$ cat config.mk
export PLATFORM = asap7
export DESIGN_NAME = counter_prescaled_updown
export DESIGN_NICKNAME = d
export VERILOG_FILES = /design/src/rtl/counter_pkg.sv /design/src/rtl/tick_prescaler.sv /design/src/rtl/counter_prescaled_updown.sv
export SDC_FILE = /design/constraint.sdc
export NUM_CORES = 1
export LEC_CHECK = 0
export BUFFER_PORTS_ARGS = -buffer_cell BUFx2_ASAP7_75t_R
export CORE_UTILIZATION = 55
export CORNER = BC
export DETAILED_ROUTE_END_ITERATION = 8
export GPL_TIMING_DRIVEN = 1
export PLACE_DENSITY = 0.76
export SKIP_LAST_GASP = 1
export SLEW_MARGIN = 20
export SYNTH_ARGS = -nofsm -noshare
export SYNTH_HDL_FRONTEND = slang
export SYNTH_SLANG_ARGS = --single-unit
export TNS_END_PERCENT = 1
$ cat constraint.sdc
# times in ps, capacitances in fF
create_clock -name clk -period 333 [get_ports clk]
set_clock_uncertainty 15 [all_clocks]
set_input_delay 49.95 -clock clk [delete_from_list [all_inputs] [get_ports clk]]
set_output_delay 49.95 -clock clk [all_outputs]
set_load 10 [all_outputs]
$ cat src/rtl/counter_pkg.sv
// Shared constants and helpers for the prescaled counter family.
// Derives the prescaler divide ratio and width from clock/tick rates.
package counter_pkg;

  localparam logic CNT_UP = 1'b1;
  localparam logic CNT_DN = 1'b0;

  function automatic int clog2(input int v);
    int r;
    r = 0;
    for (int i = 0; i < 31; i++) begin
      if ((32'sd1 <<< i) < v) r = i + 1;
    end
    return r;
  endfunction

  // Zero flags an illegal rate pair; the top rejects it at elaboration.
  function automatic int calc_div(input int clk_hz, input int tick_hz);
    if (tick_hz <= 0) return 0;
    return clk_hz / tick_hz;
  endfunction

  function automatic int calc_pre_w(input int div);
    return (clog2(div) < 1) ? 1 : clog2(div);
  endfunction

endpackage

$ cat src/rtl/tick_prescaler.sv
// Free-running modulo-DIV prescaler producing a one-cycle enable tick.
// Holds its phase while en is low; clr restarts the period from zero.
module tick_prescaler
  import counter_pkg::*;
#(
  parameter int DIV = 10
) (
  input  logic clk,
  input  logic rst,
  input  logic en,
  input  logic clr,
  output logic tick_int
);

  localparam int PRE_W = calc_pre_w(DIV);
  localparam logic [PRE_W-1:0] LAST = PRE_W'(DIV - 1);

  logic [PRE_W-1:0] pre_q, pre_d;

  assign tick_int = en && (pre_q == LAST);

  always_comb begin
    pre_d = pre_q;
    if (clr) begin
      pre_d = '0;
    end else if (en) begin
      pre_d = (pre_q == LAST) ? '0 : pre_q + PRE_W'(1);
    end
  end

  always_ff @(posedge clk) begin
    if (rst) pre_q <= '0;
    else     pre_q <= pre_d;
  end

endmodule

$ cat src/rtl/counter_prescaled_updown.sv
// Up/down modulo counter advanced by an internal prescaler tick, with
// clamped load, wrap-or-saturate range ends and registered chaining pulses.
module counter_prescaled_updown
  import counter_pkg::*;
#(
  parameter int CLK_HZ  = 100000000,
  parameter int TICK_HZ = 1,
  parameter int CNT_W   = 6,
  parameter int CNT_MAX = 59,
  parameter int WRAP    = 1
) (
  input  logic             clk,
  input  logic             rst,
  input  logic             cnt_en,
  input  logic             up_dn,
  input  logic             load,
  input  logic [CNT_W-1:0] load_val,
  output logic [CNT_W-1:0] cnt,
  output logic             tick,
  output logic             tc
);

  localparam int DIV = calc_div(CLK_HZ, TICK_HZ);
  localparam logic [CNT_W-1:0] MAX_V = CNT_W'(CNT_MAX);

  if (DIV < 1) begin : g_bad_div
    $fatal(1, "counter_prescaled_updown: DIV must be >= 1");
  end
  if (TICK_HZ > 0 && (CLK_HZ % TICK_HZ) != 0) begin : g_bad_ratio
    $fatal(1, "counter_prescaled_updown: CLK_HZ not a multiple of TICK_HZ");
  end
  if (64'(CNT_MAX) >= (64'd1 << CNT_W)) begin : g_bad_max
    $fatal(1, "counter_prescaled_updown: CNT_MAX does not fit CNT_W");
  end

  logic             tick_int;
  logic [CNT_W-1:0] cnt_q, cnt_d;
  logic             tick_q, tick_d;
  logic             tc_q, tc_d;

  // Load restarts the tick period so the next tick is a full DIV away.
  tick_prescaler #(.DIV(DIV)) u_pre (
    .clk      (clk),
    .rst      (rst),
    .en       (cnt_en),
    .clr      (load),
    .tick_int (tick_int)
  );

  always_comb begin
    cnt_d  = cnt_q;
    tick_d = 1'b0;
    tc_d   = 1'b0;
    if (load) begin
      cnt_d = (load_val > MAX_V) ? MAX_V : load_val;
    end else if (tick_int) begin
      tick_d = 1'b1;
      if (up_dn == CNT_UP) begin
        if (cnt_q == MAX_V) begin
          tc_d  = 1'b1;
          cnt_d = (WRAP != 0) ? '0 : MAX_V;
        end else begin
          cnt_d = cnt_q + CNT_W'(1);
        end
      end else begin
        if (cnt_q == '0) begin
          tc_d  = 1'b1;
          cnt_d = (WRAP != 0) ? MAX_V : '0;
        end else begin
          cnt_d = cnt_q - CNT_W'(1);
        end
      end
    end
  end

  always_ff @(posedge clk) begin
    if (rst) begin
      cnt_q  <= '0;
      tick_q <= 1'b0;
      tc_q   <= 1'b0;
    end else begin
      cnt_q  <= cnt_d;
      tick_q <= tick_d;
      tc_q   <= tc_d;
    end
  end

  // tick is a one-cycle valid strobe for cnt (no ready): a chained stage
  // must consume cnt/tc in the cycle tick is high.
  assign cnt  = cnt_q;
  assign tick = tick_q;
  assign tc   = tc_q;

endmodule

* Word level (Yosys, flattened, before mapping)
Cells that the tools add are included.
Operators by class: add/sub/neg operators 3, mux-type cells 11, eq/ne operators 2, reduce and logical (&&, ||, !) cells 5, order comparisons 1, bitwise logic cells 1
Operators by type and width (number):
- $mux W6 | 6
- $add A27 B1 Y27 const B | 1
- $eq A27 B27 Y1 const B | 1
- $mux W27 | 1
- $add A6 B1 Y6 const B | 1
- $eq A6 B6 Y1 const B | 1
- $gt A6 B6 Y1 const B | 1
- $logic_not A6 Y1 | 1
- $sub A6 B1 Y6 const B | 1
- $mux W1 | 4
- $reduce_or A3 Y1 | 1
- $reduce_bool A2 Y1 | 1
- $reduce_or A2 Y1 | 1
- $logic_and A1 B1 Y1 | 1
- $not A1 Y1 | 1
Word-level totals: word-level logic and storage cells 27, flip-flop bits (word level) 35

* Depth between registers and ports, before layout
word-level depth 5, depth in mapped cells 7

* Modules after synthesis
Synthesis repeated with hierarchy kept, for this count alone.
Unflattened totals: cell total of the unflattened synthesis 235, area total of the unflattened synthesis 29.787 µm²
Modules (own cells, without submodules):
- tick_prescaler | sequential area each 7.873 µm², cells each 148, area an instance 19.931 µm², times used 1
- counter_prescaled_updown | sequential area each 2.333 µm², cells each 87, area an instance 9.856 µm², times used 1

* Worst setup path after synthesis
No wires, ideal clock.
kind reg2reg, from register cnt_q[0], in the netlist cnt[0], to register cnt_q[2], in the netlist cnt[2], setup time 14.5 ps, cell stages (with the launch flop) 7, clock period less this slack 219.2 ps, buffers on the path 1, path slack 113.8 ps, arrival time 189.7 ps, data required time 303.5 ps, cell sequence DFFHQNx1 > BUFx2 > INVx1 > AND5x1 > NOR3x1 > OA222x2 > AOI211x1
Between the ends: word-level cells in the longest chain between the ends 5
Ends and longest elaborated chain:
- from (decl) | RTL line counter_prescaled_updown.sv:37 | logic [CNT_W-1:0] cnt_q, cnt_d;
- from (signal assigned) | RTL line counter_prescaled_updown.sv:82 | cnt_q <= cnt_d;
- $sub A6 B1 Y6, or another cell as far along | RTL line counter_prescaled_updown.sv:70 | cnt_d = cnt_q - CNT_W'(1);
- $mux W6, on equally long branches | RTL line counter_prescaled_updown.sv:66, counter_prescaled_updown.sv:59
- $mux W6 (*) | RTL line counter_prescaled_updown.sv:58 | if (up_dn == CNT_UP) begin
- $mux W6 (*) | RTL line counter_prescaled_updown.sv:56 | end else if (tick_int) begin
- $mux W6 (*) | RTL line counter_prescaled_updown.sv:54 | if (load) begin
Every way passes the cells marked *; elsewhere a longest branch is shown, timed or not. The select of a mux whose other input is x is not followed. A chain may end at the register's enable or synchronous reset.

* Worst setup path after layout
from register cnt_q[0], in the netlist cnt[0], to output port cnt[0]
RTL lines:
- to (decl) | RTL line counter_prescaled_updown.sv:18 | output logic [CNT_W-1:0] cnt,
No word-level cell between the ends.

==> run summary <==
The number of hold violations in the final report was 0; the floorplan core area was 55.1 um^2. By area the synthesized netlist is led by DFFHQNx1, AND3x1, OR4x1. The biggest fanout along the worst timing path works out to 12.

The growth of design area from synthesis to finish is 7.67%. The tools report the worst reg2reg path startpoint as u_pre.pre_q[3]. The share of the synthesized area in the top cell type was 32.2%. Across the run, the number of max-cap violations was 0.

The clock passes through at most 2 buffers. The count of final max-slew check failures was 0; the switching share of power was 29.4%. STA classifies the critical path endpoint as an output port.

Primary flip-flop cell chosen by synthesis mapping: DFFHQNx1. The tools report the worst slew slack as a fraction of its limit as 71.2%. STA classifies the critical path startpoint as a flip-flop. The tools report the number of placed instances, taps included as 321. The via total after detailed routing came out at 2388.

The run gives 97 ps as the setup slack of the most critical reg-to-reg path. The sequential cells in the finished layout cover a total of 10.2 um^2. The tools report the synthesis warning total as 1. The worst path needs 238 ps of the cycle, external delays included. STA puts the critical path data required time at 268 ps. The logs give 0 for the post-cts repair resize count and 0 for the number of setup buffers added after CTS. The final-report setup violation count is 0, and the maximum number of pins on one net before global-route repair is 19.

Timing would allow up to 4210 MHz. Data arrives at the worst endpoint at 173 ps. The first detailed-routing pass took 3 iterations. After detailed routing, the number of remaining DRC violations is 0. The number of clock buffers inserted by TritonCTS was 5. The commonest cells after synthesis are DFFHQNx1, INVx1, AND3x1.

The flip-flop and latch count after synthesis came out at 35. The number of stages on the worst hold path works out to 2. Origin of the worst min-delay path: rst.

The share of flip-flops with an asynchronous set or reset is 0%, and the number of different library cells in the post-synthesis netlist is 37. Capture instance of the worst register-to-register path: u_pre.pre_q[25]. The maximum single-stage delay on the critical path works out to 65 ps. The worst hold path class is in2reg. The mean area per synthesized cell was 0.122 um^2. Routability-driven placement finished with a final weighted congestion of 0.565. TritonCTS built the clock tree. The internal portion of the total power is 207 uW.

Cells with a size suffix above 1 make up 27.0% of the layout. The switching power was 86.2 uW; the via count of the first global-routing pass was 2116. After detailed routing, the average wire length per cell comes to 1.63 um. The logs give 19.0 um^2 for the area of combinational cells with multiple inputs and 1.55 mV for the largest vdd supply drop. The run gives 95.3 ps as the slack of the critical path.

Counting every sink on the clock net gives 35. The classification of the worst setup path was reg2out. The per-cell via count in the routed design was 7.28; the global-route wire length before repair was 875 um.

Power density relative to cell area: 8570 mW/mm^2. Dividing the final minimum period by the clock period gives 71.4%. The post-layout utilization of the core came out at 62.0%. The clock share of power is 26.9%. The most critical setup path has its startpoint at cnt[0]. The count of nets after finishing was 285. Static leakage: 19.9 nW.

Once the floorplan was initialized, standard cells occupied 57.6% of the core. Global-route total usage across every layer: 7.40%. The number of nets produced by synthesis was 271.

For the clock network latency to the later pin of the worst-skew pair, the log shows 38 ps. The logs give 16.3% for the fraction of power consumed by combinational cells and 92.1 um^2 for the total die area. The flow ran to the end, and the final reports show no timing, DRC or antenna violations. 19 I/O pins were placed.

The detailed router finished its first iteration with 69 violations. The HPWL after detailed placement was 398 um; the final non-filler cell total was 328. After global routing the overflow that remains totals 0. In this run the remaining antenna-violating nets after routing total 0.

The signal on the critical path passes through INVx1 > BUFx2. The run gives 31.7 um^2 as the combined area of all synthesized cells. The share of power burned in registers is 56.9%. After filler insertion, the fill cell instance count of the layout stands at 318.

The die is 9.60 um wide. Synthesis handed over a netlist of 260 instances. The worst-case reg-to-reg path depth works out to 5.

The count of buffers inserted at the top-level ports was 18. DFFHQNx1 takes more of the synthesized area than any other cell. The clock transition at the registers of the reported paths came out at 22 ps. The tools report the end point of the worst hold path as cnt[2].

The floorplan has 27 rows. Cell at the slowest stage of the critical path: DFFHQNx1. Before CTS, the worst setup slack after placement is 92.1 ps.

The repair_antennas step left the layout with diodes totalling 0. Setup TNS: 0 ps. Hold repair after CTS inserted 0 buffers. For the final hold slack, the log shows 8.81 ps. Measured along the y axis, the die boundary spans 9.60 um. Setup repair after global routing left no endpoint under its margin.

The part of the Yosys area used for sequential elements was 32.2%; the number of H-tree branching levels was 2. For the pin with the worst max-slew slack, the measured transition is 92.2 ps. After detailed routing, the total wire length is 533 um. The cell sitting at the root of the clock tree is a BUFx2.
## how the worst max path moves through the flow
stage	slack [ps]	depth (start not counted)	end
after floorplan	114	6	cnt[2]
after global placement	94	6	u_pre.pre_q[25]
after detailed placement	92	6	u_pre.pre_q[25]
after CTS	96	2	cnt[0]
after global routing	90	2	cnt[0]
final	95	2	cnt[0]
## cell usage in the layout, fill, tap and decap left out
| master | count |
|---|---|
| OA21x2 | 6 |
| AND5x1 | 3 |
| OA31x2 | 1 |
| NOR3x1 | 1 |
| AOI211x1 | 1 |
| INVx3 | 1 |
| OA222x2 | 1 |
| AOI21x1 | 3 |
| DFFHQNx1 | 35 |
| AND2x4 | 2 |
| AND4x1 | 6 |
| AND3x2 | 8 |
| AO31x2 | 4 |
| AO32x1 | 2 |
| AOI221x1 | 1 |
| AO221x1 | 2 |
| INVx1 | 35 |
| NAND2x1 | 17 |
| AND2x2 | 3 |
| OR2x4 | 1 |
| OR5x1 | 9 |
| OR4x1 | 16 |
| BUFx2 | 24 |
| OAI21x1 | 9 |
| OAI22x1 | 1 |
| OR3x1 | 15 |
| NOR2x1 | 10 |
| OR2x2 | 8 |
| OR3x2 | 2 |
| XNOR2x2 | 3 |
| XOR2x2 | 2 |
| OR4x2 | 2 |
| NAND3x1 | 1 |
| AO21x1 | 6 |
| AND3x1 | 27 |
| OA211x2 | 6 |
## metrics by stage
stage          cell area [um^2]  total power [mW]
2_1_floorplan              31.7             0.214
3_3_place_gp               33.7             0.220
3_5_place_dp               33.7             0.220
4_1_cts                    34.2             0.293
5_1_grt                    34.2             0.300
6_report                   34.2             0.293
## per-layer routing
layer	track usage, %	up-vias	routed length, um
M5	2.43	0	19
M6	0	0	0
M4	2.05	22	48
M7	0	-	0
M2	17.5	1279	215
M1	-	967	-
M3	14.1	120	250
## critical path, delay by kind of cell, from the launching register on
family | cells | cell delay, ps
DFF | 1 | 65
buffers and inverters | 2 | 67
## power groups by stage
stage	logic, mW	clock network (mW)	registers, mW
final	0.0476	0.0787	0.167
after global routing	0.0497	0.0839	0.167
after CTS	0.0476	0.0794	0.166
after detailed placement	0.0475	0	0.173
after global placement	0.0474	0	0.173
after floorplan	0.0450	0	0.169
## logic make-up after synthesis
family	Yosys count	synth area share, %
flip-flops	35	32.2
AO/OA/AOI/OAI	43	17.7
XOR/XNOR	5	2.53
buffers and inverters	46	7.85
AND/OR/NAND/NOR	131	39.8
## registers in the layout, indices dropped and copies added, names as in the netlist
register	cells
u_pre.pre_q	27
tc	1
cnt	6
tick	1
## cell type report
class / instances / area share (%)
clock inverters: 1 / 0.213
repair buffers: 18 / 3.84
well taps: 54 / 4.61
multi-input cells: 179 / 55.7
clock buffers: 6 / 1.28
inverters: 35 / 4.48
flip-flops and latches: 35 / 29.9
Power figures use the tool's default switching activity.
